==> src/rtl/tlb_op_ctrl_pkg.sv <==
// Shared request and operand types for the CP0-side TLB maintenance interface.
package tlb_op_ctrl_pkg;

    typedef enum logic [2:0] {
        NO_REQ = 3'd0,
        TLBR   = 3'd1,
        TLBWI  = 3'd2,
        TLBWR  = 3'd3,
        TLBP   = 3'd4
    } tlb_req_t;

    typedef struct packed {
        logic [31:0] index;
        logic [31:0] entryhi;
        logic [31:0] entrylo0;
        logic [31:0] entrylo1;
        logic [31:0] pagemask;
    } tlb_t;

endpackage

==> src/rtl/tlb_op_ctrl.sv <==
// MEM-stage initiator for TLBR/TLBWI/TLBWR/TLBP: issues the TLB request, stalls
// until completion, produces CP0 write-back and owns the Random/Wired pair.
module tlb_op_ctrl
    import tlb_op_ctrl_pkg::*;
#(
    parameter int unsigned TLBEntries = 32,
    localparam int unsigned IW = $clog2(TLBEntries)
) (
    input  logic           clk,
    input  logic           rst,
    input  logic           op_valid,
    input  tlb_req_t       op,
    input  logic           flush,
    input  logic [31:0]    cp0_index,
    input  logic [31:0]    cp0_entryhi,
    input  logic [31:0]    cp0_entrylo0,
    input  logic [31:0]    cp0_entrylo1,
    input  logic           wired_we,
    input  logic [IW-1:0]  wired_wdata,
    output tlb_req_t       tlb_req,
    output tlb_t           tlb_info,
    input  logic           tlb_ok,
    input  tlb_t           tlb_res,
    output logic           stall,
    output logic           index_we,
    output logic [31:0]    index_wdata,
    output logic           tlbr_we,
    output logic [31:0]    entryhi_wdata,
    output logic [31:0]    entrylo0_wdata,
    output logic [31:0]    entrylo1_wdata,
    output logic [31:0]    pagemask_wdata,
    output logic [IW-1:0]  cp0_random,
    output logic [IW-1:0]  cp0_wired
);

    localparam logic [IW-1:0] RAND_MAX = IW'(TLBEntries - 1);

    localparam logic [1:0] ST_IDLE = 2'd0;
    localparam logic [1:0] ST_REQ  = 2'd1;
    localparam logic [1:0] ST_WB   = 2'd2;

    logic [1:0]    state_q, state_d;
    tlb_req_t      req_q, req_d;
    tlb_t          info_q, info_d;
    logic          flushed_q, flushed_d;
    logic          index_we_q, index_we_d;
    logic          tlbr_we_q, tlbr_we_d;
    logic [31:0]   index_wdata_q, index_wdata_d;
    logic [31:0]   entryhi_wdata_q, entryhi_wdata_d;
    logic [31:0]   entrylo0_wdata_q, entrylo0_wdata_d;
    logic [31:0]   entrylo1_wdata_q, entrylo1_wdata_d;
    logic [IW-1:0] random_q, random_d;
    logic [IW-1:0] wired_q, wired_d;
    logic          accept_c;
    logic          wb_suppress_c;

    assign accept_c      = (state_q == ST_IDLE) && op_valid && (op != NO_REQ) && !flush;
    assign wb_suppress_c = flushed_q || flush;

    // State and registered outputs
    always_ff @(posedge clk or posedge rst) begin
        if (rst) begin
            state_q          <= ST_IDLE;
            req_q            <= NO_REQ;
            info_q           <= '0;
            flushed_q        <= 1'b0;
            index_we_q       <= 1'b0;
            tlbr_we_q        <= 1'b0;
            index_wdata_q    <= '0;
            entryhi_wdata_q  <= '0;
            entrylo0_wdata_q <= '0;
            entrylo1_wdata_q <= '0;
            random_q         <= RAND_MAX;
            wired_q          <= '0;
        end else begin
            state_q          <= state_d;
            req_q            <= req_d;
            info_q           <= info_d;
            flushed_q        <= flushed_d;
            index_we_q       <= index_we_d;
            tlbr_we_q        <= tlbr_we_d;
            index_wdata_q    <= index_wdata_d;
            entryhi_wdata_q  <= entryhi_wdata_d;
            entrylo0_wdata_q <= entrylo0_wdata_d;
            entrylo1_wdata_q <= entrylo1_wdata_d;
            random_q         <= random_d;
            wired_q          <= wired_d;
        end
    end

    // Next-state, request and write-back logic
    always_comb begin
        state_d          = state_q;
        req_d            = req_q;
        info_d           = info_q;
        flushed_d        = flushed_q;
        index_we_d       = 1'b0;
        tlbr_we_d        = 1'b0;
        index_wdata_d    = index_wdata_q;
        entryhi_wdata_d  = entryhi_wdata_q;
        entrylo0_wdata_d = entrylo0_wdata_q;
        entrylo1_wdata_d = entrylo1_wdata_q;

        case (state_q)
            ST_IDLE: begin
                if (accept_c) begin
                    req_d           = op;
                    // TLBWR targets the Random value current in the accept cycle
                    info_d.index    = (op == TLBWR) ? 32'(random_q) : 32'(cp0_index[IW-1:0]);
                    info_d.entryhi  = cp0_entryhi;
                    info_d.entrylo0 = cp0_entrylo0;
                    info_d.entrylo1 = cp0_entrylo1;
                    info_d.pagemask = '0;
                    state_d         = ST_REQ;
                end
            end
            ST_REQ: begin
                if (flush) begin
                    flushed_d = 1'b1;
                end
                if (tlb_ok) begin
                    req_d   = NO_REQ;
                    state_d = ST_WB;
                    if (req_q == TLBP) begin
                        index_we_d    = !wb_suppress_c;
                        index_wdata_d = {tlb_res.index[31], {(31 - IW){1'b0}}, tlb_res.index[IW-1:0]};
                    end
                    if (req_q == TLBR) begin
                        tlbr_we_d        = !wb_suppress_c;
                        entryhi_wdata_d  = {tlb_res.entryhi[31:13], 5'b0, tlb_res.entryhi[7:0]};
                        entrylo0_wdata_d = tlb_res.entrylo0;
                        entrylo1_wdata_d = tlb_res.entrylo1;
                    end
                end
            end
            ST_WB: begin
                flushed_d = 1'b0;
                state_d   = ST_IDLE;
            end
            default: begin
                state_d = ST_IDLE;
                req_d   = NO_REQ;
            end
        endcase
    end

    // Random counts down from the top entry to Wired, then wraps
    always_comb begin
        wired_d  = wired_q;
        random_d = random_q;
        if (wired_we) begin
            wired_d  = wired_wdata;
            random_d = RAND_MAX;
        end else if (random_q <= wired_q) begin
            random_d = RAND_MAX;
        end else begin
            random_d = random_q - IW'(1);
        end
    end

    assign tlb_req        = req_q;
    assign tlb_info       = info_q;
    assign stall          = (state_q == ST_REQ) || accept_c;
    assign index_we       = index_we_q;
    assign index_wdata    = index_wdata_q;
    assign tlbr_we        = tlbr_we_q;
    assign entryhi_wdata  = entryhi_wdata_q;
    assign entrylo0_wdata = entrylo0_wdata_q;
    assign entrylo1_wdata = entrylo1_wdata_q;
    assign pagemask_wdata = '0;
    assign cp0_random     = random_q;
    assign cp0_wired      = wired_q;

    logic unused_bits;
    assign unused_bits = ^{cp0_index[31:IW], tlb_res.index[30:IW], tlb_res.entryhi[12:8],
                           tlb_res.pagemask};

endmodule
==> config.mk <==
export PLATFORM = ihp-sg13g2
export DESIGN_NAME = tlb_op_ctrl
export DESIGN_NICKNAME = d
export VERILOG_FILES = /design/src/rtl/tlb_op_ctrl_pkg.sv /design/src/rtl/tlb_op_ctrl.sv
export SDC_FILE = /design/constraint.sdc
export NUM_CORES = 1
export LEC_CHECK = 0
export ABC_AREA = 0
export ABC_CLOCK_PERIOD_IN_PS = 12450
export BUFFER_PORTS_ARGS = -buffer_cell sg13g2_buf_2
export CORE_ASPECT_RATIO = 1.2
export CORE_MARGIN = 30
export CORE_UTILIZATION = 46
export CTS_CLUSTER_DIAMETER = 120
export CTS_CLUSTER_SIZE = 6
export DETAILED_ROUTE_END_ITERATION = 10
export HOLD_SLACK_MARGIN = 0.1
export MAX_ROUTING_LAYER = Metal4
export PLACE_DENSITY = 0.85
export SKIP_CTS_REPAIR_TIMING = 1
export SLEW_MARGIN = 20
export SYNTH_ARGS = -nofsm -noshare
export SYNTH_HDL_FRONTEND = slang
export SYNTH_SLANG_ARGS = --single-unit
==> constraint.sdc <==
create_clock -name clk -period 12.45 [get_ports clk]
set_input_delay 1.245 -clock clk [delete_from_list [all_inputs] [get_ports clk]]
set_output_delay 1.245 -clock clk [all_outputs]
set_load 0.1 [all_outputs]
==> results.py, run 1 <==
metrics = {
    "sta": {
        "slew_headroom_pct": 82.3,
        "tightest_slew_ns": 0.444,
        "report.final.slew_viol_count": 0,
        "period_needed_ns": 3.21,
        "rsz0062_at_grt": "false",
        "fmax_ghz": 0.312,
        "holdWs_ns": 0.284,
        "final-hold-violation-count": 0,
        "finalCritPeriodShare_pct": 25.7,
        "fanout_violations": 0,
        "worst_clock_skew_ns": 0.00709,
        "fin_ws_ns": 9.24,
        "setup_viol": 0,
        "tns_ns": 0,
    },
    "synth": {
        "synth_warnings": 1,
        "synthCells": 646,
        "synthFlopType": "dfrbpq_1",
        "ys_seq_area_share_pct": 65.2,
        "ys_types": 23,
        "postSynthAreaPerCell_sq_um": 25.1,
        "synth.ff_latch_count": 216,
        "netlist_area_sq_um": 16200,
    },
    "die": {
        "die_w_um": 231,
        "row_count": 54,
        "pin_count": 638,
        "core_area_sq_um": 34900,
        "taps": 0,
        "initial_utilization_pct": 46.5,
        "die_height_um": 266,
        "dieArea_sq_um": 61500,
    },
    "grt": {
        "overflow": 0,
        "top_usage_layer": "Metal2",
        "grt_pass1_vias": 7129,
        "grt_max_degree": 9,
        "use_metal2_pct": 23.1,
        "grt_pass1_wl_mm": 67.2,
        "grt.total_usage_pct": 14.3,
        "use_metal3_pct": 18.3,
        "metal4_usage_pct": 0.281,
        "antenna_found_initial": 0,
    },
    "run": {
        "drv_cap": 0,
    },
    "placed_design": {
        "dp_worst_setup_slack_ns": 9.22,
        "port_buffers": 425,
        "globalplace.congestion": 0.831,
        "place_hpwl_mm": 40.4,
        "place_area_sq_um": 20100,
    },
    "min_path": {
        "min_path_type": "register to register",
    },
    "cells_and_area": {
        "final_nets": 1459,
        "area_delta_synth_final_pct": 36.6,
        "drive_above_1_share_pct": 41.1,
        "fin_area_sq_um": 22200,
        "diodes": 0,
        "final_core_util_pct": 63.5,
        "fillers": 1518,
    },
    "routing": {
        "drt-total-wl_mm": 49.8,
        "drc_errors": 0,
        "vias": 6422,
        "ant_nets": 0,
        "drt_iter0_drc": 264,
        "first_pass_iters": 6,
        "wl_per_cell_um": 42.9,
        "viasPerCell": 5.54,
    },
    "critical_path": {
        "cp_max_fo": 8,
        "critPathArrivalTime_ns": 1.96,
        "startpoint_type": "input port",
        "criticalPathCategory": "input port to primary output",
        "crit_required_ns": 11.20,
        "end_kind": "primary output",
    },
    "status": {
        "status": "completed",
    },
    "clocking": {
        "cts_tree": "built",
        "cts_buffers": 45,
        "clk_path_buf_depth": 3,
        "clock-sinks": 216,
        "cts-root-buf": "buf_8",
        "htree_levels": 3,
        "path_clk_slew_ns": 0.02,
        "clock_latency_ns": 0.30,
    },
    "pwr": {
        "powerDensity_nw_per_um2": 154,
        "peakVddDrop_v": 0.00226,
        "leakage_nw": 1010,
    },
}
==> layer usage <==
| metal | part of all wire, % | up-vias | routed length (um) |
|---|---|---|---|
| Metal5 | 0 | - | 0 |
| Metal4 | 1.1 | 0 | 553 |
| Metal3 | 50 | 83 | 25000 |
| Metal2 | 49 | 3155 | 24300 |
| Metal1 | - | 3184 | - |
==> worst max-delay path, stage by stage <==
cell and delay (ns):
buf_2 0.05, inv_1 0.04, or4_1 0.32, nand2_1 0.07, buf_2 0.22
==> sequential cells by signal (all words and copies together) (netlist names) <==
signal / count
entryhi_wdata: 27
state_q: 2
tlbr_we: 1
cp0_wired: 5
cp0_random: 5
index_we: 1
entrylo0_wdata: 32
entrylo1_wdata: 32
tlb_info: 101
flushed_q: 1
tlb_req: 3
index_wdata: 6
==> placed cells by master (no fill, tap or decap), types with 2 or more instances in the layout <==
master / n
inv_1: 17
buf_16: 40
buf_2: 425
dfrbpq_1: 216
mux2_1: 198
o21ai_1: 13
nand2_1: 9
buf_1: 68
nor4_2: 2
nor3_1: 8
xnor2_1: 4
tielo: 122
nand3_1: 4
nor2_1: 4
a221oi_1: 2
buf_8: 9
nand3b_1: 2
a21oi_1: 7
or2_1: 5
==> cell usage after synthesis (5+ instances only) <==
library cell	instances	area, sq um
dfrbpq_1	216	10600
mux2_1	198	3590
buf_1	127	922
inv_1	17	92.5
o21ai_1	13	118
buf_4	10	145
buf_8	9	212
nand2_1	9	65.3
nor3_1	8	72.6
a21oi_1	7	63.5
or2_1	5	45.4
==> worst paths after layout <==
kind,end,cells past startpoint,slack [ns],from
max,stall,5,9.24,op_valid
max reg2reg,tlb_info[101],8,10.46,state_q[0]
min reg2reg,tlb_info[130],2,0.28,tlb_info[130]
min in group asynchronous,tlb_info[105],2,1.23,rst
max in group asynchronous,tlb_info[83],9,9.68,rst
min,tlb_info[130],2,0.28,tlb_info[130]
==> where the power goes <==
group          internal, W  switching (W)  total [W]
Clock             0.000517       0.000222   0.000739
Sequential         0.00126      0.0000864    0.00134
Combinational     0.000258        0.00106    0.00132
==> logic make-up (layout without fill, tap and decap cells) <==
logic type,count (synthesis),in the layout,synth area share (%)
flops,216,216,65.2
mux,198,198,22.1
buf+inv,167,559,8.68
simple gates,38,38,2.24
compound gates,22,22,1.30
xor+xnor,4,4,0.358
other cells,1,122,0.0447
==> layout make-up <==
class / instances / area (sq um) / area share [%]
Inverter: 17 / 92.5 / 0.418
Sequential cell: 216 / 10600 / 47.8
Clock buffer: 49 / 2030 / 9.15
Multi-Input combinational cell: 262 / 4220 / 19.1
Tie cell: 122 / 885 / 4.00
Timing Repair Buffer: 493 / 4350 / 19.6
==> stage by stage <==
step / total power [W] / cells
6_report: 0.00340 / 1159
5_1_grt: 0.00348 / 1159
4_1_cts: 0.00340 / 1159
3_5_place_dp: 0.00265 / 1110
3_3_place_gp: 0.00263 / 1110
2_1_floorplan: 0.00238 / 767
Power figures use the tool's default switching activity.
==> inputs of run 2 (changes only) <==
--- a/config.mk
+++ b/config.mk
@@ -6,17 +6,17 @@
 export NUM_CORES = 1
 export LEC_CHECK = 0
 export ABC_AREA = 0
-export ABC_CLOCK_PERIOD_IN_PS = 12450
+export ABC_CLOCK_PERIOD_IN_PS = 2750
 export BUFFER_PORTS_ARGS = -buffer_cell sg13g2_buf_2
 export CORE_ASPECT_RATIO = 1.2
 export CORE_MARGIN = 30
-export CORE_UTILIZATION = 46
+export CORE_UTILIZATION = 40
 export CTS_CLUSTER_DIAMETER = 120
 export CTS_CLUSTER_SIZE = 6
 export DETAILED_ROUTE_END_ITERATION = 10
 export HOLD_SLACK_MARGIN = 0.1
 export MAX_ROUTING_LAYER = Metal4
-export PLACE_DENSITY = 0.85
+export PLACE_DENSITY = 0.79
 export SKIP_CTS_REPAIR_TIMING = 1
 export SLEW_MARGIN = 20
 export SYNTH_ARGS = -nofsm -noshare
==> constraint.sdc (replaced) <==
create_clock -name clk -period 2.75 [get_ports clk]
set_input_delay 0.275 -clock clk [delete_from_list [all_inputs] [get_ports clk]]
set_output_delay 0.275 -clock clk [all_outputs]
set_load 0.1 [all_outputs]
==> run 2 against run 1 <==
Sequential power rose to 4.5 times the previous value. Count of clock-buffer cells in the layout is the same. Register-to-register slack worse by 9.3 ns. Clock skew decreased by 0.0011 ns. Core utilization down 8.3 points. Critical path depth stayed put. Wire length down 7.5%. Setup slack got worse by 8.1 ns. Global-route usage is 2.7 points lower.
==> results.py, run 2 (same netlist as run 1, synthesis figures left out) <==
metrics = {
    "min_path": {
        "min_path_type": "input port to register",
    },
    "clocking": {
        "cts_buffers": 45,
        "cts-root-buf": "buf_8",
        "htree_levels": 3,
        "cts_tree": "built",
        "clock_latency_ns": 0.30,
        "clock-sinks": 216,
        "clk_path_buf_depth": 3,
        "path_clk_slew_ns": 0.02,
    },
    "cells_and_area": {
        "fin_area_sq_um": 22200,
        "area_delta_synth_final_pct": 36.8,
        "final_common_cell": "buf_2",
        "diodes": 0,
        "fillers": 2011,
        "final_nets": 1462,
        "final_core_util_pct": 55.2,
        "drive_above_1_share_pct": 41.4,
        "largest_reg_flops": 101,
        "most-common-layout-cells": "buf_2 (428), dfrbpq_1 (216), mux2_1 (198)",
    },
    "placed_design": {
        "port_buffers": 425,
        "globalplace.congestion": 0.804,
        "place_area_sq_um": 20200,
        "place_hpwl_mm": 39.4,
    },
    "routing": {
        "drt-total-wl_mm": 46.0,
        "first_pass_iters": 4,
        "wl_per_cell_um": 39.6,
        "drc_errors": 0,
        "viasPerCell": 5.28,
        "drt_iter0_drc": 215,
        "ant_nets": 0,
        "vias": 6130,
    },
    "pwr": {
        "power_frac_seq_pct": 39.5,
        "leakage_nw": 1320,
        "p_clk_share_pct": 21.8,
        "powerDensity_nw_per_um2": 689,
        "netSwitchingPower_w": 0.00609,
        "peakVddDrop_v": 0.0111,
        "total_power_w": 0.0153,
        "p_int_w": 0.00920,
        "p_comb_share_pct": 38.7,
        "switching_share_pct": 39.8,
    },
    "sta": {
        "finalCritPeriodShare_pct": 58.9,
        "rsz0062_at_grt": "false",
        "fanout_violations": 0,
        "setup_viol": 0,
        "tightest_slew_ns": 0.433,
        "worst_clock_skew_ns": 0.00595,
        "holdWs_ns": 0.140,
        "fmax_ghz": 0.618,
        "period_needed_ns": 1.62,
        "final-hold-violation-count": 0,
        "slew_headroom_pct": 82.7,
        "report.final.slew_viol_count": 0,
        "tns_ns": 0,
    },
    "die": {
        "taps": 0,
        "die_w_um": 244,
        "dieArea_sq_um": 68400,
        "row_count": 58,
        "core_area_sq_um": 40200,
        "die_height_um": 281,
        "pin_count": 638,
        "initial_utilization_pct": 40.4,
    },
    "critical_path": {
        "end_kind": "register",
        "critPathMaxStageDelay_ns": 0.32,
        "crit_chain": "nand3b_1 -> nor4_2 -> buf_1 -> buf_1 -> mux2_1",
        "cpMaxStageDelayCell": "nor4_2",
        "crit_required_ns": 2.92,
        "startpoint_type": "register",
        "crit_top_cell": "buf_1",
        "cp_max_fo": 8,
        "criticalPathCategory": "register to register",
        "critPathArrivalTime_ns": 1.79,
    },
    "status": {
        "status": "completed",
    },
    "grt": {
        "overflow": 0,
        "grt_pass1_wl_mm": 61.1,
        "grt_max_degree": 9,
        "antenna_found_initial": 0,
        "grt.total_usage_pct": 11.6,
        "grt_pass1_vias": 6996,
    },
    "run": {
        "drv_cap": 0,
    },
}
## run 2: area by class of cell
cell class | instances | area [sq um] | share of cell area (%)
Inverter | 17 | 94.3 | 0.425
Multi-Input combinational cell | 262 | 4220 | 19.0
Timing Repair Buffer | 496 | 4380 | 19.7
Tie cell | 122 | 885 | 3.99
Clock buffer | 49 | 2030 | 9.13
Sequential cell | 216 | 10600 | 47.7
## run 2: power by group through the flow
stage / sequential [W] / combinational, W / clock, W
floorplan: 0.00966 / 0.00107 / 0
global placement: 0.00604 / 0.00588 / 0
detailed placement: 0.00607 / 0.00589 / 0
CTS: 0.00606 / 0.00591 / 0.00337
global route: 0.00614 / 0.00605 / 0.00348
finish: 0.00605 / 0.00591 / 0.00334
## run 2: through the flow
stage	instances	setup slack [ns]
2_1_floorplan	767	0.412
3_3_place_gp	1113	1.04
3_5_place_dp	1113	1.02
4_1_cts	1162	1.10
5_1_grt	1162	1.01
6_report	1162	1.13
## run 2: worst max-delay path: cells and delay by family, from the launching register on
kind                   cells  cell delay (ns)
AND/OR/NAND/NOR            2             0.51
buffers and inverters      2             0.53
multiplexers               1             0.23
flip-flops                 1             0.23
## run 2: path summary, 6_finish.rpt
check,slack (ns),cells after the start,to,startpoint
max,1.13,5,entrylo0_wdata[15],state_q[0]
min,0.14,2,tlbr_we,flush
max reg2reg,1.13,5,entrylo0_wdata[15],state_q[0]
min reg2reg,0.28,2,tlb_info[128],tlb_info[128]
max in group asynchronous,1.66,6,tlb_info[62],rst
min in group asynchronous,0.25,2,tlb_info[108],rst
## run 2: metal layers
layer / GRT usage, % / part of all wire, % / up-vias / wire length (um)
Metal5: - / 0 / - / 0
Metal2: 18.3 / 47 / 2927 / 21800
Metal4: 0 / 0.80 / 0 / 370
Metal1: - / - / 3160 / -
Metal3: 15.5 / 52 / 43 / 23900
==> inputs of run 3 (changes only) <==
--- a/config.mk
+++ b/config.mk
@@ -5,8 +5,8 @@
 export SDC_FILE = /design/constraint.sdc
 export NUM_CORES = 1
 export LEC_CHECK = 0
-export ABC_AREA = 0
-export ABC_CLOCK_PERIOD_IN_PS = 2750
+export ABC_AREA = 1
+export ABC_CLOCK_PERIOD_IN_PS = 1400
 export BUFFER_PORTS_ARGS = -buffer_cell sg13g2_buf_2
 export CORE_ASPECT_RATIO = 1.2
 export CORE_MARGIN = 30
@@ -16,7 +16,7 @@
 export DETAILED_ROUTE_END_ITERATION = 10
 export HOLD_SLACK_MARGIN = 0.1
 export MAX_ROUTING_LAYER = Metal4
-export PLACE_DENSITY = 0.79
+export PLACE_DENSITY = 0.78
 export SKIP_CTS_REPAIR_TIMING = 1
 export SLEW_MARGIN = 20
 export SYNTH_ARGS = -nofsm -noshare
==> constraint.sdc (replaced) <==
create_clock -name clk -period 1.4 [get_ports clk]
set_input_delay 0.14 -clock clk [delete_from_list [all_inputs] [get_ports clk]]
set_output_delay 0.14 -clock clk [all_outputs]
set_load 0.1 [all_outputs]
==> run 3 against run 2 <==
Synthesized cell count rose by 5.6%. Sequential power increased by 97%. Clock skew grew 0.0061 ns. Wire length increased by 31%. Total power up 99%. Cell count grew 23%. Via count is 29% higher. First-iteration DRC count grew 100%. Global-route usage grew 0.35 points. Design area is 18% higher. Fmax up 19%. Critical path depth grew 2.
==> results.py, run 3 <==
metrics = {
    "placed_design": {
        "dp_worst_setup_slack_ns": 0.174,
        "globalplace.congestion": 0.828,
        "place_hpwl_mm": 41.1,
        "port_buffers": 425,
        "place_area_sq_um": 20600,
    },
    "sta": {
        "slew_headroom_pct": 88.4,
        "fin_ws_ns": 0.0426,
        "worst_clock_skew_ns": 0.0120,
        "period_needed_ns": 1.36,
        "fmax_ghz": 0.737,
        "report.final.slew_viol_count": 0,
        "tightest_slew_ns": 0.291,
        "final-hold-violation-count": 0,
        "setup_viol": 0,
        "finalCritPeriodShare_pct": 97.0,
        "fanout_violations": 0,
    },
    "grt": {
        "grt_pass1_vias": 7001,
        "grt.total_usage_pct": 12.0,
        "grt_max_degree": 9,
        "overflow": 0,
        "grt_pass1_wl_mm": 63.8,
        "antenna_found_initial": 0,
    },
    "cells_and_area": {
        "final_common_cell": "buf_2",
        "final_nets": 1730,
        "diodes": 0,
        "final_core_util_pct": 64.6,
        "area_delta_synth_final_pct": 59.2,
        "largest_reg_flops": 101,
        "most-common-layout-cells": "buf_2 (430), dfrbpq_1 (216), dlygate4sd3_1 (212)",
        "fin_area_sq_um": 26100,
        "drive_above_1_share_pct": 35.4,
    },
    "critical_path": {
        "critPathTopFamily": "buffers and inverters",
        "crit_chain": "inv_2 -> nor2_2 -> nand3_1 -> buf_4 -> buf_1 -> nor3_1 -> dlygate4sd3_1",
        "regToRegSetupSlack_ns": 0.04,
        "r2r_cells": 7,
        "critPathArrivalTime_ns": 1.54,
        "r2r-end": "tlbr_we",
        "worst-path-buf-inv": 4,
        "cpMaxStageDelayCell": "dlygate4sd3_1",
        "end_kind": "register",
        "criticalPathCategory": "register to register",
        "crit_required_ns": 1.58,
        "startpoint_type": "register",
        "cp_max_fo": 7,
        "critPathMaxStageDelay_ns": 0.41,
        "worst_r2r_startpoint": "state_q[0]",
    },
    "die": {
        "taps": 0,
        "row_count": 58,
        "pin_count": 638,
        "die_height_um": 282,
        "core_area_sq_um": 40400,
        "dieArea_sq_um": 69000,
        "initial_utilization_pct": 40.6,
        "die_w_um": 245,
    },
    "routing": {
        "wl_metal4_mm": 1.27,
        "viasPerCell": 5.53,
        "metal3_length_mm": 27.8,
        "metal2_length_mm": 31.3,
        "first_pass_iters": 5,
        "wl_per_cell_um": 42.2,
        "ant_nets": 0,
        "drt-total-wl_mm": 60.3,
        "vias": 7906,
        "drc_errors": 0,
        "drt_iter0_drc": 433,
    },
    "synth": {
        "ys_seq_area_share_pct": 64.6,
        "netlist_top_cells_count": "dfrbpq_1 (216), mux2_1 (189), buf_1 (125)",
        "netlist_area_sq_um": 16400,
        "synth_comb_area_leader": "multiplexers",
        "yosysMostFrequentCell": "dfrbpq_1",
        "ys_types": 21,
        "synth.area.top_cells": "dfrbpq_1 (65%), mux2_1 (21%), buf_1 (5.5%), nand2_1 (1.8%), buf_8 (1.4%)",
        "synthFlopType": "dfrbpq_1",
        "synthCells": 682,
        "synth.mux.area_fraction_pct": 20.9,
        "postSynthAreaPerCell_sq_um": 24.0,
        "synth-compound-area-share_pct": 1.45,
        "synth.ff_latch_count": 216,
        "synth-xor-area-share_pct": 0,
        "synth_warnings": 1,
        "netlist.area_leader.share_pct": 64.6,
        "synthSimpleGateAreaFrac_pct": 3.60,
        "yosys.area.top_type": "dfrbpq_1",
    },
    "status": {
        "status": "completed",
    },
    "min_path": {
        "min_from": "op_valid",
        "min_path_type": "input port to register",
        "hold_path_end": "tlb_req[0]",
        "whs_path_depth": 5,
    },
    "clocking": {
        "clk_path_buf_depth": 3,
        "path_clk_slew_ns": 0.02,
        "cts_buffers": 45,
        "htree_levels": 3,
        "cts-root-buf": "buf_8",
        "clock_latency_ns": 0.30,
        "cts_tree": "built",
        "clock-sinks": 216,
    },
    "pwr": {
        "leakage_nw": 1210,
        "peakVddDrop_v": 0.0167,
        "powerDensity_nw_per_um2": 1170,
    },
    "run": {
        "drv_cap": 0,
    },
}
[run 3: changes by cell type in the layout (fill, tap and decap cells not counted), sizes merged, moves of 5 or more]
cell | previous run | this run
inv | 17 | 26
nand2 | 9 | 42
buf | 545 | 563
or2 | 5 | 0
mux2 | 198 | 189
dlygate4sd3 | 0 | 212
nor2 | 4 | 22
o21ai | 13 | 19
[run 3: worst max path at each step]
stage                          start             to  slack (ns)  cells after the start
after floorplan                  rst  cp0_random[0]        0.10                      1
after global placement         flush  tlb_info[110]        0.19                      8
after detailed placement       flush  tlb_info[109]        0.17                      8
after CTS                 state_q[0]          stall       -0.08                      7
after global routing      tlb_req[0]        tlbr_we       -0.03                      7
final                     state_q[0]        tlbr_we        0.04                      7
[run 3: layer usage]
metal	part of all wire (%)	global-route usage (%)
Metal2	52	19.3
Metal3	46	15.7
Metal4	2.1	0
Metal5	0	-
[run 3: metrics by stage]
stage / power, W / TNS, ns / hold slack [ns] / std cells
finish: 0.0304 / 0 / 0.133 / 1430
global route: 0.0310 / -0.0281 / 0.130 / 1430
CTS: 0.0296 / -0.0755 / -0.0255 / 1217
detailed placement: 0.0230 / 0 / 0.264 / 1168
global placement: 0.0229 / 0 / 0.266 / 1168
floorplan: 0.0205 / 0 / 0.199 / 803
[run 3: cell type report]
class	count	area (sq um)
Inverter	26	154
Clock buffer	49	2030
Tie cell	122	885
Multi-Input combinational cell	291	4260
Fill cell	1638	14300
Sequential cell	216	10600
Timing Repair Buffer	726	8180
[run 3: kinds of logic (layout without fill, tap and decap cells)]
logic type             Yosys count  after routing
AOI/OAI and AO/OA               26             26
buffers and inverters          174            801
DFF                            216            216
muxes                          189            189
other                            1            122
and+or+nand+nor                 76             76
[run 3: report_power, final]
part	internal, W	switching, W
Combinational	0.00255	0.00929
Sequential	0.0111	0.000820
Clock	0.00460	0.00209
[run 3: worst reg2reg max path, stage by stage, from the launching register on]
cell           delay (ns)
dfrbpq_1             0.20
inv_2                0.05
nor2_2               0.08
nand3_1              0.09
buf_4                0.12
buf_1                0.18
nor3_1               0.12
dlygate4sd3_1        0.41
